===== config.mk =====
export PLATFORM = ihp-sg13g2
export DESIGN_NAME = fetch_ctrl_unit
export DESIGN_NICKNAME = d
export VERILOG_FILES = /design/src/rtl/fetch_ctrl_unit.sv
export SDC_FILE = /design/constraint.sdc
export NUM_CORES = 1
export LEC_CHECK = 0
export BUFFER_PORTS_ARGS = -buffer_cell sg13g2_buf_1
export CORE_ASPECT_RATIO = 1.75
export CORE_MARGIN = 24
export CORE_UTILIZATION = 49
export DETAILED_ROUTE_END_ITERATION = 12
export PLACE_DENSITY = 0.84
export SYNTH_ARGS = -nofsm -noshare
export SYNTH_HDL_FRONTEND = slang
export SYNTH_SLANG_ARGS = --single-unit
export TNS_END_PERCENT = 1

===== constraint.sdc =====
create_clock -name clk -period 1.1 [get_ports clk]
set_input_delay 0.165 -clock clk [delete_from_list [all_inputs] [get_ports clk]]
set_output_delay 0.165 -clock clk [all_outputs]
set_load 0.01 [all_outputs]

===== src/rtl/fetch_ctrl_unit.sv =====
// -----------------------------------------------------------------------------
// fetch_ctrl_unit
//
// Instruction-fetch front end feeding the IF/ID register. Owns the PC, issues
// one outstanding request at a time to a variable-latency instruction memory,
// and loads the IF/ID fields (instruction, fetched PC + 4, valid).
// Branch redirects flush IF/ID and retarget the PC. Stalls from the hazard
// unit hold IF/ID.
//
// Ports
//   clk, reset          rising-edge clock, synchronous active-high reset
//   in_branch           redirect target address
//   in_branchSel        redirect strobe; wins over everything except reset
//   in_stall            decode cannot accept this cycle
//   imem_req/imem_addr  one-cycle request pulse and its address (= pc)
//   imem_valid/rdata    memory response strobe and instruction word
//   out_instruction     IF/ID instruction
//   out_incremented_pc  IF/ID fetched PC + 4
//   out_valid           IF/ID holds a real instruction (0 = bubble)
// -----------------------------------------------------------------------------
module fetch_ctrl_unit #(
   parameter logic [31:0] RESET_PC = 32'd0
) (
   input  logic        clk,
   input  logic        reset,
   input  logic [31:0] in_branch,
   input  logic        in_branchSel,
   input  logic        in_stall,
   output logic        imem_req,
   output logic [31:0] imem_addr,
   input  logic        imem_valid,
   input  logic [31:0] imem_rdata,
   output logic [31:0] out_instruction,
   output logic [31:0] out_incremented_pc,
   output logic        out_valid
);

   // REQ   : request goes out this cycle
   // WAIT  : request outstanding, awaiting the response
   // FULL  : response parked in the skid buffer, waiting for IF/ID to free up
   // DRAIN : a request made obsolete by a redirect is still outstanding
   typedef enum logic [1:0] {
      ST_REQ   = 2'd0,
      ST_WAIT  = 2'd1,
      ST_FULL  = 2'd2,
      ST_DRAIN = 2'd3
   } state_t;

   state_t      state_q, state_d;
   logic [31:0] pc_q, pc_d;
   logic [31:0] instr_q, instr_d;
   logic [31:0] inc_pc_q, inc_pc_d;
   logic        valid_q, valid_d;
   // Skid buffer payload. Occupancy is implied by state FULL, so leaving FULL
   // (redirect, reset or drain into IF/ID) empties it.
   logic [31:0] skid_data_q, skid_data_d;

   logic        loadable;
   logic [31:0] pc_plus4;

   // A bubble may always be overwritten, even while decode is stalled.
   assign loadable = ~in_stall | ~valid_q;
   // Wraps modulo 2^32 by construction.
   assign pc_plus4 = pc_q + 32'd4;

   assign imem_req           = (state_q == ST_REQ) & ~reset & ~in_branchSel;
   assign imem_addr          = pc_q;
   assign out_instruction    = instr_q;
   assign out_incremented_pc = inc_pc_q;
   assign out_valid          = valid_q;

   always_comb begin
      state_d     = state_q;
      pc_d        = pc_q;
      instr_d     = instr_q;
      inc_pc_d    = inc_pc_q;
      valid_d     = valid_q;
      skid_data_d = skid_data_q;

      // Decode takes the current entry; a load below overrides this.
      if (valid_q && !in_stall) begin
         valid_d = 1'b0;
      end

      if (in_branchSel) begin
         pc_d    = in_branch;
         valid_d = 1'b0;
         // Only a request still in flight needs draining. A response landing in
         // the redirect cycle retires that request, so go straight to REQ.
         if ((state_q == ST_WAIT || state_q == ST_DRAIN) && !imem_valid) begin
            state_d = ST_DRAIN;
         end else begin
            state_d = ST_REQ;
         end
      end else begin
         case (state_q)
            ST_REQ: begin
               state_d = ST_WAIT;
            end
            ST_WAIT: begin
               if (imem_valid) begin
                  pc_d = pc_plus4;
                  if (loadable) begin
                     instr_d  = imem_rdata;
                     inc_pc_d = pc_plus4;
                     valid_d  = 1'b1;
                     state_d  = ST_REQ;
                  end else begin
                     skid_data_d = imem_rdata;
                     state_d     = ST_FULL;
                  end
               end
            end
            ST_FULL: begin
               if (loadable) begin
                  instr_d  = skid_data_q;
                  // pc already advanced past the buffered word when it was parked.
                  inc_pc_d = pc_q;
                  valid_d  = 1'b1;
                  state_d  = ST_REQ;
               end
            end
            ST_DRAIN: begin
               if (imem_valid) begin
                  state_d = ST_REQ;
               end
            end
            default: begin
               state_d = ST_REQ;
            end
         endcase
      end
   end

   always_ff @(posedge clk) begin
      if (reset) begin
         state_q     <= ST_REQ;
         pc_q        <= RESET_PC;
         instr_q     <= 32'd0;
         inc_pc_q    <= 32'd0;
         valid_q     <= 1'b0;
         skid_data_q <= 32'd0;
      end else begin
         state_q     <= state_d;
         pc_q        <= pc_d;
         instr_q     <= instr_d;
         inc_pc_q    <= inc_pc_d;
         valid_q     <= valid_d;
         skid_data_q <= skid_data_d;
      end
   end

endmodule


After elaboration in Yosys (flattened, before gate mapping)
Cells that the tools add are included.

Add/subtract/negate cells: 1. Equal/unequal tests: 9. Mux-type cells: 22. Bitwise logic cells: 8. Reductions and logical operators: 14.

Operators with widths (count): 32-bit two-way mux (9); 32-bit case mux with 2 select lines (2); 32-bit by 3-bit adder with 32-bit output (second input constant) (1); 2-bit two-way mux (6); 3-bit != test (second input constant) (3); 2-bit case mux with 4 select lines (1); 2-bit != test (second input constant) (3); 2-bit nonzero test (3); 1-bit NOT (5); 5-bit AND reduction (1); 2-bit == test (second input constant) (2); 4-bit AND reduction (1); 1-bit two-way mux (3); 3-bit AND reduction (1); 1-bit AND (2); 2-bit by 1-bit == test with 1-bit output (second input constant) (1); 1-bit logical AND (2); 1-bit zero test (2); 2-bit zero test (1); 1-bit case mux with 2 select lines (1); 2-bit AND reduction (1); 2-bit OR reduction (1); 1-bit logical OR (1); 1-bit bitwise OR (1).

Register bits after elaboration: 131. Input bits: 69. Logic and storage cells: 60.

Depth between registers and ports, before layout
Gate-level depths: netlist of the first run.

Depth after elaboration: 6. Depth in mapped cells: 8.

Worst setup path before layout of the first run
No wires, ideal clock.

Path type: register to register. From: register pc_q[5] (netlist: imem_addr[5]). To: register inc_pc_q[24] (netlist: out_incremented_pc[24]). Setup time: 0.127 ns. Arrival time: 1.159 ns. Data required time: 0.973 ns. Slack: -0.186 ns. Stages on the path, launching flop included: 9. Buffers on the path: 3. Clock period less this slack: 1.286 ns. Cell sequence: dfrbpq_1 -> buf_8 -> nand4_1 -> buf_2 -> nand3b_1 -> buf_1 -> nor3_1 -> mux2_1 -> o21ai_1.

Longest elaborated chain between the ends: 4.

RTL lines: start, declared (line 50) `logic [31:0] pc_q, pc_d;`; start signal, assigned (line 145) `pc_q <= pc_d;`; 32-bit by 3-bit adder with 32-bit output (line 64) `assign pc_plus4 = pc_q + 32'd4;`; 32-bit two-way mux (line 103) `if (loadable) begin`; 32-bit two-way mux (line 101) `if (imem_valid) begin`; 32-bit case mux with 2 select lines (line 96) `case (state_q)`; end signal, assigned (line 147) `inc_pc_q <= inc_pc_d;`; end, declared (line 52) `logic [31:0] inc_pc_q, inc_pc_d;`.

No other way between the ends. The select of a mux whose other input is x is not followed. A chain may end at the register's enable or synchronous reset.

Worst setup path in the final report of the first run
From: register state_q[1]. To: register pc_q[19] (netlist: imem_addr[19]).

Longest elaborated chain between the ends: 3.

RTL lines: start, declared (line 49) `state_t state_q, state_d;`; start signal, assigned (line 144) `state_q <= state_d;`; 2-bit by 1-bit == test with 1-bit output (line 96); 2-bit nonzero test (no line); 2-bit AND reduction (no line).

No other way between the ends.

==> results of run 1 <==
[synthesized netlist by cell type (all sizes together), types with 2 or more instances]
| cell | instances | area, sq um |
|---|---|---|
| inv | 16 | 87.1 |
| or2 | 5 | 45.4 |
| xnor2 | 24 | 348 |
| xor2 | 10 | 145 |
| nand2 | 119 | 864 |
| a221oi | 6 | 87.1 |
| nand4 | 20 | 218 |
| mux2 | 44 | 798 |
| buf | 74 | 650 |
| a21oi | 78 | 708 |
| nand3b | 7 | 88.9 |
| and2 | 9 | 81.6 |
| and3 | 2 | 25.4 |
| nand3 | 28 | 254 |
| nor2b | 4 | 36.3 |
| nor2 | 96 | 700 |
| nor4 | 11 | 131 |
| nor3 | 61 | 575 |
| and4 | 4 | 58.1 |
| o21ai | 37 | 336 |
| or4 | 2 | 29.0 |
| a21o | 3 | 38.1 |
| dfrbpq | 131 | 6420 |
| nand2b | 7 | 63.5 |
[repair_timing]
item,4_1_cts,5_1_grt
resized for setup,61,72
pin swaps,32,36
hold buffers,55,0
setup endpoints to repair,125,132
hold endpoints to repair,55,0
setup buffers,1,2
[where the power goes]
| part | internal, mW | switching, mW |
|---|---|---|
| Sequential | 6.66 | 0.0645 |
| Combinational | 0.490 | 0.581 |
| Clock | 4.31 | 1.83 |
| Total | 11.5 | 2.47 |
[stage by stage]
step | power (mW) | util
finish | 13.9 | 0.766
global route | 14.3 | 0.766
CTS | 13.9 | 0.751
detailed placement | 7.60 | 0.639
global placement | 7.57 | 0.639
floorplan | 7.22 | -
[layer usage]
metal   vias up  global-route usage
Metal4        2             0.00954
Metal2     3511               0.305
Metal3      372               0.146
Metal1     3742                   -
Metal5        -                   0
[worst max-delay path by stage]
stage	start	end	slack, ns	depth (start not counted)
6_report	state_q[1]	imem_addr[19]	-0.20	8
4_1_cts	imem_addr[14]	imem_addr[24]	-0.21	7
2_1_floorplan	imem_addr[5]	out_incremented_pc[30]	-0.15	7
3_5_place_dp	imem_addr[16]	imem_addr[23]	-0.21	7
3_3_place_gp	imem_addr[17]	imem_addr[24]	-0.16	7
5_1_grt	state_q[1]	imem_addr[17]	-0.24	8
[tightest hold or removal path, delay by kind of cell]
family	cells	cell delay (ns)
simple gates	1	0.05
buf+inv	1	0.07
compound gates	1	0.05
[cells by family (layout without fill, tap and decap cells)]
family	count (synthesis)	in the layout	synth area share
AO/OA/AOI/OAI	124	124	0.0913
XOR/XNOR	34	34	0.0385
buffers and inverters	90	480	0.0575
flip-flops	131	131	0.501
multiplexers	44	44	0.0623
other	1	131	0.000567
AND/OR/NAND/NOR	376	376	0.249
[state kept, by name, indices dropped and copies added, names as in the netlist]
name / count
out_incremented_pc: 32
out_instruction: 32
skid_data_q: 32
out_valid: 1
state_q: 2
imem_addr: 32
[area by class of cell]
class                           count  area [sq um]  area share
Multi-Input combinational cell    578          6060       0.312
Sequential cell                   131          6420       0.331
Clock inverter                      3          16.3    0.000841
Inverter                           16          92.5     0.00477
Clock buffer                       49          1500      0.0775
Tie cell                          131           951      0.0490
Timing Repair Buffer              412          4370       0.225
[layout by cell type (no fill, tap or decap), drive strengths merged, types with 11 or more instances in the layout]
| cell type | count |
|---|---|
| dlygate4sd3 | 55 |
| mux2 | 44 |
| nor2 | 96 |
| o21ai | 37 |
| nor4 | 11 |
| nand2 | 119 |
| dfrbpq | 131 |
| buf | 406 |
| nand4 | 20 |
| a21oi | 78 |
| inv | 19 |
| xnor2 | 24 |
| nor3 | 61 |
| nand3 | 28 |
| tiehi | 131 |
==> impl_metrics.env, run 1 <==
export IMPL_status="complete, but fails checks"
export IMPL_violations="max-fanout violations, negative setup slack"
export IMPL_grt_start_max_net_pins=17
export IMPL_wl_metal2_um=20100
export IMPL_peakVddDrop_v=0.0188
export IMPL_hpwl_um=25200
export IMPL_yosysWarnings=1
export IMPL_start_kind="flip-flop"
export IMPL_rsz0062_at_grt="yes"
export IMPL_taps=0
export IMPL_wl_metal4_um=2820
export IMPL_slowest_delay_ns=0.19
export IMPL_whs_ns=0.0189
export IMPL_topRoutingLayerUsed="Metal5"
export IMPL_critical_path_arrival_ns=1.53
export IMPL_wl_metal3_um=14000
export IMPL_clk_latency_ns=0.37
export IMPL_die_x_um=170
export IMPL_diodes=0
export IMPL_period_share=1.18
export IMPL_synth_seq_area_share=0.501
export IMPL_hold_class="in2reg"
export IMPL_wl_per_cell_um=28.0
export IMPL_worst_slack_ns=-0.202
export IMPL_slew_headroom=0.905
export IMPL_via_per_inst=5.78
export IMPL_synth_seq_cells=131
export IMPL_end_kind="flip-flop"
export IMPL_post_route_min_period_ns=1.30
export IMPL_skew_ns=0.0104
export IMPL_r2r_slack_ns=-0.20
export IMPL_drt_first_pass_iters=4
export IMPL_core_sq_um=25300
export IMPL_cts_buffers=49
export IMPL_cp_top_family="simple AND/OR/NAND/NOR gates"
export IMPL_rr_worst_depth=8
export IMPL_layout_drive_gt1_share=0.173
export IMPL_critPathBufInv=3
export IMPL_port_buffers=166
export IMPL_ys_types=33
export IMPL_final_hold_violation_count=0
export IMPL_syn_to_final_growth_pct=51.6
export IMPL_path_max_fanout=5
export IMPL_place_congestion=0.547
export IMPL_gr_total_overflow=0
export IMPL_netlist_area_sq_um=12800
export IMPL_finalWirelength_um=37000
export IMPL_rows=55
export IMPL_worstPathRequired_ns=1.33
export IMPL_drc_errors=0
export IMPL_critical_path_class="reg2reg"
export IMPL_dpl_instance_area_sq_um=16200
export IMPL_h_tree_depth=5
export IMPL_synth_area_per_cell_sq_um=16.0
export IMPL_grt_pass1_wl_um=55300
export IMPL_hold_path_depth=3
export IMPL_cts_tree="done"
export IMPL_grt_pass1_vias=7548
export IMPL_clkSlewWorstSetupHoldPaths_ns=0.02
export IMPL_worst_pin_slew_ns=0.237
export IMPL_dp_cells=1210
export IMPL_vias=7627
export IMPL_p_leak_nw=540
export IMPL_initial_core_util=0.505
export IMPL_p_per_area_nw_per_um2=718
export IMPL_min_to="imem_addr[13]"
export IMPL_drv_cap=0
export IMPL_ys_flop_type="dfrbpq_1"
export IMPL_setup_violations=124
export IMPL_final_nets=1388
export IMPL_io_pins=167
export IMPL_dieArea_sq_um=44600
export IMPL_final_cells=1320
export IMPL_drtIter0Drc=598
export IMPL_fill_cells=1007
export IMPL_fp_dieH_um=262
export IMPL_worstReg2RegEnd="imem_addr[19]"
export IMPL_syn_inst=800
export IMPL_rr_startpoint="state_q[1]"
export IMPL_slew_viol_final=0
export IMPL_clockBufferDepth=3
export IMPL_design_area_sq_um=19400
export IMPL_ant_nets=0
export IMPL_hold_path_startpoint="in_branch[13]"
export IMPL_fmax_mhz=768
export IMPL_pre_cts_ws_ns=-0.210
export IMPL_grtUsageTotal=0.111
export IMPL_cts_root_buf="buf_8"
export IMPL_cts_sinks=131
export IMPL_drv_fanout=1
export IMPL_antenna_found_initial=0
export IMPL_finalSetupTns_ns=-11.20
export IMPL_cp_cell_sequence="nand3b_1 -> buf_1 -> nor3_2 -> buf_2 -> nand2_1 -> buf_4 -> o21ai_1 -> a221oi_1"
export IMPL_critPathSlowestCell="dfrbpq_2"
Note: power is estimated with default switching activity, not from simulation.
==> run 2, diff against run 1 <==
- CORE_ASPECT_RATIO: 1.75 -> not set
- CORE_MARGIN: 24 -> not set
- CTS_BUF_LIST: not set -> sg13g2_buf_16
==> run 2 against run 1 <==
Effect of this change: the flow still finishes with violations (max-fanout violations, negative setup slack); clock-buffer cell count did not move; via count is 1.2% lower; maximum frequency is 4.7% lower.
==> impl_metrics.env, run 2 (same netlist as run 1, synthesis figures left out) <==
export IMPL_antenna_found_initial=0
export IMPL_drc_errors=0
export IMPL_path_max_fanout=7
export IMPL_cp_top_family="simple AND/OR/NAND/NOR gates"
export IMPL_period_share=1.24
export IMPL_p_per_area_nw_per_um2=847
export IMPL_grt_pass1_wl_um=50500
export IMPL_core_sq_um=25600
export IMPL_critical_path_class="reg2reg"
export IMPL_slew_viol_final=0
export IMPL_p_sw_mw=2.80
export IMPL_layout_drive_gt1_share=0.179
export IMPL_ant_nets=0
export IMPL_p_leak_nw=575
export IMPL_vias=7537
export IMPL_post_route_min_period_ns=1.37
export IMPL_die_x_um=197
export IMPL_critPathBufInv=3
export IMPL_p_comb_frac=0.057
export IMPL_setup_violations=126
export IMPL_critPathSlowestCell="dfrbpq_1"
export IMPL_drtIter0Drc=552
export IMPL_drv_fanout=1
export IMPL_wl_per_cell_um=27.4
export IMPL_cts_tree="done"
export IMPL_skew_ns=0.00454
export IMPL_drt_first_pass_iters=5
export IMPL_finalWirelength_um=35200
export IMPL_hold_class="in2reg"
export IMPL_place_congestion=0.546
export IMPL_start_kind="flip-flop"
export IMPL_final_hold_violation_count=0
export IMPL_hpwl_um=24000
export IMPL_switching_share=0.172
export IMPL_slew_headroom=0.906
export IMPL_peakVddDrop_v=0.0143
export IMPL_fp_dieH_um=197
export IMPL_final_nets=1350
export IMPL_sequentialPowerShare=0.413
export IMPL_cts_buffers=49
export IMPL_grt_pass1_vias=7287
export IMPL_final_cells=1282
export IMPL_end_kind="flip-flop"
export IMPL_rsz0062_at_grt="yes"
export IMPL_fmax_mhz=732
export IMPL_via_per_inst=5.88
export IMPL_wl_metal4_um=3060
export IMPL_worst_pin_slew_ns=0.235
export IMPL_design_area_sq_um=19200
export IMPL_clk_latency_ns=0.29
export IMPL_diodes=0
export IMPL_gr_total_overflow=0
export IMPL_mostFrequentLayoutCell="buf_1"
export IMPL_grtUsageTotal=0.113
export IMPL_cts_root_buf="buf_16"
export IMPL_cp_cell_sequence="nand4_1 -> buf_4 -> nand3b_1 -> buf_8 -> buf_1 -> nor3_1 -> xnor2_1 -> a21oi_1"
export IMPL_io_pins=167
export IMPL_worstPathRequired_ns=1.26
export IMPL_dpl_instance_area_sq_um=16200
export IMPL_hold_buffers=0
export IMPL_wl_metal2_um=17900
export IMPL_clockPowerShare=0.529
export IMPL_h_tree_depth=5
export IMPL_taps=0
export IMPL_grt_start_max_net_pins=17
export IMPL_rows=42
export IMPL_port_buffers=166
export IMPL_status="complete, but fails checks"
export IMPL_dp_cells=1208
export IMPL_cts_sinks=131
export IMPL_wl_metal3_um=14200
export IMPL_slowest_delay_ns=0.18
export IMPL_final_cell_mix="buf_1 (284), tiehi (131), dfrbpq_1 (126)"
export IMPL_dieArea_sq_um=38700
export IMPL_critical_path_arrival_ns=1.53
export IMPL_initial_core_util=0.500
export IMPL_p_int_mw=13.5
export IMPL_violations="max-fanout violations, negative setup slack"
export IMPL_drv_cap=0
export IMPL_clkSlewWorstSetupHoldPaths_ns=0.02
export IMPL_syn_to_final_growth_pct=50.3
export IMPL_worst_slack_ns=-0.266
export IMPL_clockBufferDepth=3
-- run 2: cell types whose count changed in the layout (fill, tap and decap cells not counted), moves of 4 or more --
| cell | previous run | this run |
|---|---|---|
| nor3_2 | 22 | 17 |
| nand2_2 | 9 | 22 |
| dlygate4sd3_1 | 55 | 0 |
| buf_8 | 58 | 29 |
| nor3_1 | 39 | 44 |
| a21oi_1 | 72 | 58 |
| a21oi_2 | 6 | 20 |
| nor2_1 | 66 | 82 |
| buf_16 | 23 | 51 |
| buf_2 | 44 | 40 |
| buf_1 | 263 | 284 |
| nand2_1 | 110 | 97 |
| nor2_2 | 30 | 14 |
-- run 2: path summary, 6_finish.rpt --
path                                               end  depth (start not counted)                   start  slack (ns)
worst max-delay path            out_incremented_pc[18]                          8            imem_addr[7]       -0.27
worst min-delay path                   skid_data_q[25]                          3          imem_rdata[25]        0.06
worst max register to register  out_incremented_pc[18]                          8            imem_addr[7]       -0.27
worst min register to register  out_incremented_pc[24]                          2  out_incremented_pc[24]        0.29
-- run 2: cell type report --
class / count / area (sq um)
clock buffer: 49 / 2220
clock inverter: 3 / 16.3
fill: 993 / 6360
inverter: 16 / 88.9
multi-input combinational: 578 / 6060
sequential: 131 / 6430
tie: 131 / 951
timing repair buffer: 374 / 3470
-- run 2: worst register-to-register path: stages (launching register included) --
cell and delay [ns]:
dfrbpq_1 0.18, nand4_1 0.12, buf_4 0.12, nand3b_1 0.17, buf_8 0.13, buf_1 0.09
nor3_1 0.16, xnor2_1 0.18, a21oi_1 0.09
-- run 2: power by group through the flow --
| stage | Clock [mW] | Combinational (mW) | Sequential, mW |
|---|---|---|---|
| floorplan | 0 | 0.421 | 6.80 |
| finish | 8.62 | 0.936 | 6.74 |
| global route | 8.88 | 1.02 | 6.74 |
| global placement | 0 | 0.807 | 6.76 |
| detailed placement | 0 | 0.824 | 6.77 |
| CTS | 8.61 | 0.860 | 6.73 |
-- run 2: metal layers --
metal   up-vias  share of wire  global-route usage
Metal5        -         0.0014                   0
Metal4        4          0.087             0.00733
Metal1     3666              -                   -
Metal2     3436           0.51               0.295
Metal3      431           0.40               0.165
-- run 2: through the flow --
| step | utilization | TNS [ns] | power [mW] | worst slack [ns] | hold slack [ns] |
|---|---|---|---|---|---|
| 6_report | 0.751 | -18.23 | 16.3 | -0.266 | 0.0613 |
| 5_1_grt | 0.751 | -24.01 | 16.6 | -0.360 | 0.0427 |
| 4_1_cts | 0.734 | -4.90 | 16.2 | -0.139 | 0.0329 |
| 3_5_place_dp | 0.632 | -12.40 | 7.59 | -0.208 | 0.284 |
| 3_3_place_gp | 0.632 | -6.92 | 7.57 | -0.158 | 0.280 |
| 2_1_floorplan | - | -7.82 | 7.22 | -0.150 | 0.271 |
-- run 2: timing repair --
item | CTS | global route
endpoints found under the setup margin | 120 | 124
cloned | 0 | 0
gates resized for setup | 57 | 64
setup buffers | 10 | 13
pin swaps | 32 | 39
==> run 3, diff against run 2 <==
--- a/config.mk
+++ b/config.mk
@@ -11,4 +11,5 @@
 export DETAILED_ROUTE_END_ITERATION = 12
 export PLACE_DENSITY = 0.84
+export SETUP_SLACK_MARGIN = 0.02
 export SYNTH_ARGS = -nofsm -noshare
 export SYNTH_HDL_FRONTEND = slang
==> constraint.sdc (replaced) <==
create_clock -name clk -period 1.1 [get_ports clk]
set_input_delay 0.11 -clock clk [delete_from_list [all_inputs] [get_ports clk]]
set_output_delay 0.11 -clock clk [all_outputs]
set_load 0.01 [all_outputs]
==> run 3 against run 2 <==
Effect of this change: the flow still finishes with violations (max-fanout violations, negative setup slack); utilization increased by 0.52 points; sequential cell count unchanged; sequential power about the same; maximum frequency increased by 2.5%; via count decreased by 0.84%; wire length decreased by 2.0%; largest cell class unchanged; highest routed layer is now Metal4.
==> impl_metrics.env, run 3 (same netlist as run 1, synthesis figures left out) <==
export IMPL_clk_latency_ns=0.29
export IMPL_rr_startpoint="state_q[0]"
export IMPL_grtUsageTotal=0.114
export IMPL_clockBufferDepth=3
export IMPL_dpl_instance_area_sq_um=16100
export IMPL_drtIter0Drc=645
export IMPL_port_buffers=166
export IMPL_cts_tree="done"
export IMPL_post_route_min_period_ns=1.33
export IMPL_fp_dieH_um=197
export IMPL_start_kind="flip-flop"
export IMPL_finalWirelength_um=34500
export IMPL_mostFrequentLayoutCell="buf_1"
export IMPL_r2r_slack_ns=-0.23
export IMPL_die_x_um=197
export IMPL_worstReg2RegEnd="imem_addr[19]"
export IMPL_p_leak_nw=568
export IMPL_multiInputGateArea_sq_um=5920
export IMPL_hold_path_startpoint="in_branch[10]"
export IMPL_cts_buffers=49
export IMPL_peakVddDrop_v=0.0156
export IMPL_status="complete, but fails checks"
export IMPL_final_cell_mix="buf_1 (278), tiehi (131), dfrbpq_1 (124)"
export IMPL_min_to="imem_addr[10]"
export IMPL_setup_violations=46
export IMPL_hold_class="in2reg"
export IMPL_core_sq_um=25600
export IMPL_critical_path_class="reg2reg"
export IMPL_drc_errors=0
export IMPL_ant_nets=0
export IMPL_finalPower_mw=16.3
export IMPL_h_tree_depth=5
export IMPL_fill_cells=1006
export IMPL_p_per_area_nw_per_um2=841
export IMPL_diodes=0
export IMPL_violations="max-fanout violations, negative setup slack"
export IMPL_taps=0
export IMPL_grt_pass1_vias=7382
export IMPL_worst_slack_ns=-0.233
export IMPL_slew_viol_final=0
export IMPL_worstPathRequired_ns=1.23
export IMPL_syn_to_final_growth_pct=51.3
export IMPL_worst_pin_slew_ns=0.280
export IMPL_gr_total_overflow=0
export IMPL_hold_path_depth=3
export IMPL_slew_headroom=0.888
export IMPL_final_hold_violation_count=0
export IMPL_dieArea_sq_um=38700
export IMPL_drt_first_pass_iters=5
export IMPL_place_congestion=0.549
export IMPL_grt_pass1_wl_um=50700
export IMPL_rows=42
export IMPL_grt_start_max_net_pins=17
export IMPL_ff_latch_area_sq_um=6430
export IMPL_rsz0062_at_grt="yes"
export IMPL_end_kind="flip-flop"
export IMPL_rr_worst_depth=8
export IMPL_final_nets=1361
export IMPL_wl_per_cell_um=26.7
export IMPL_skew_ns=0.00978
export IMPL_path_max_fanout=6
export IMPL_via_per_inst=5.78
export IMPL_layout_drive_gt1_share=0.146
export IMPL_drv_fanout=1
export IMPL_dp_cells=1204
export IMPL_fin_util=0.757
export IMPL_fmax_mhz=750
export IMPL_io_pins=167
export IMPL_antenna_found_initial=0
export IMPL_cts_sinks=131
export IMPL_clkSlewWorstSetupHoldPaths_ns=0.02
export IMPL_cts_root_buf="buf_16"
export IMPL_vias=7474
export IMPL_initial_core_util=0.500
export IMPL_drv_cap=0
export IMPL_period_share=1.21
export IMPL_final_cells=1293
export IMPL_critical_path_arrival_ns=1.46
export IMPL_hpwl_um=24300
export IMPL_design_area_sq_um=19400
## run 3: cell count changes in the layout (fill, tap and decap cells not counted), sizes merged
cell / before / now
dlygate4sd3: 0 / 27
buf: 423 / 407
## run 3: power breakdown
group | total, mW | internal [mW] | switching [mW]
combinational | 0.969 | 0.421 | 0.548
clock | 8.59 | 6.45 | 2.15
sequential | 6.73 | 6.67 | 0.0656
## run 3: area by class of cell
type | instances | share of cell area
multi-input combinational | 578 | 0.306
clock inverter | 3 | 0.000843
timing repair buffer | 385 | 0.193
tie | 131 | 0.0491
clock buffer | 49 | 0.115
sequential | 131 | 0.332
inverter | 16 | 0.00449
## run 3: repair_timing
action                     CTS  global route
hold buffers                27             0
pin swaps                   12            40
setup buffers                5             5
hold endpoints to repair    27             0
setup endpoints to repair  107           125
resized for setup           18            79
## run 3: worst max-delay path by stage
stage,depth (start not counted),startpoint,slack (ns),endpoint
final,8,state_q[0],-0.23,imem_addr[19]
after global routing,9,imem_addr[3],-0.28,imem_addr[19]
after CTS,9,imem_addr[4],-0.16,imem_addr[15]
after detailed placement,6,imem_addr[11],-0.18,imem_addr[15]
after global placement,7,imem_addr[3],-0.15,imem_addr[17]
after floorplan,7,imem_addr[5],-0.15,out_incremented_pc[30]
## run 3: layer usage
metal,vias to the layer above,GRT usage,routed length (um)
Metal1,3679,-,-
Metal2,3440,0.292,17600
Metal3,355,0.168,14200
Metal5,-,0,0
Metal4,0,0.00848,2610
## run 3: critical path: stages, from the launching register on
cell and delay (ns):
dfrbpq_1 0.20, nand3b_1 0.12, buf_4 0.13, nor3_2 0.18, buf_2 0.13, nand2_2 0.07, buf_8 0.10, o21ai_1 0.12
a221oi_1 0.13
## run 3: stage by stage
| stage | hold slack, ns | TNS [ns] | setup WS (ns) |
|---|---|---|---|
| after floorplan | 0.216 | -7.82 | -0.150 |
| after global placement | 0.277 | -3.87 | -0.147 |
| after detailed placement | 0.287 | -7.34 | -0.183 |
| after CTS | 0.000159 | -5.56 | -0.162 |
| after global routing | 0.00851 | -7.97 | -0.284 |
| final | 0.0151 | -4.99 | -0.233 |
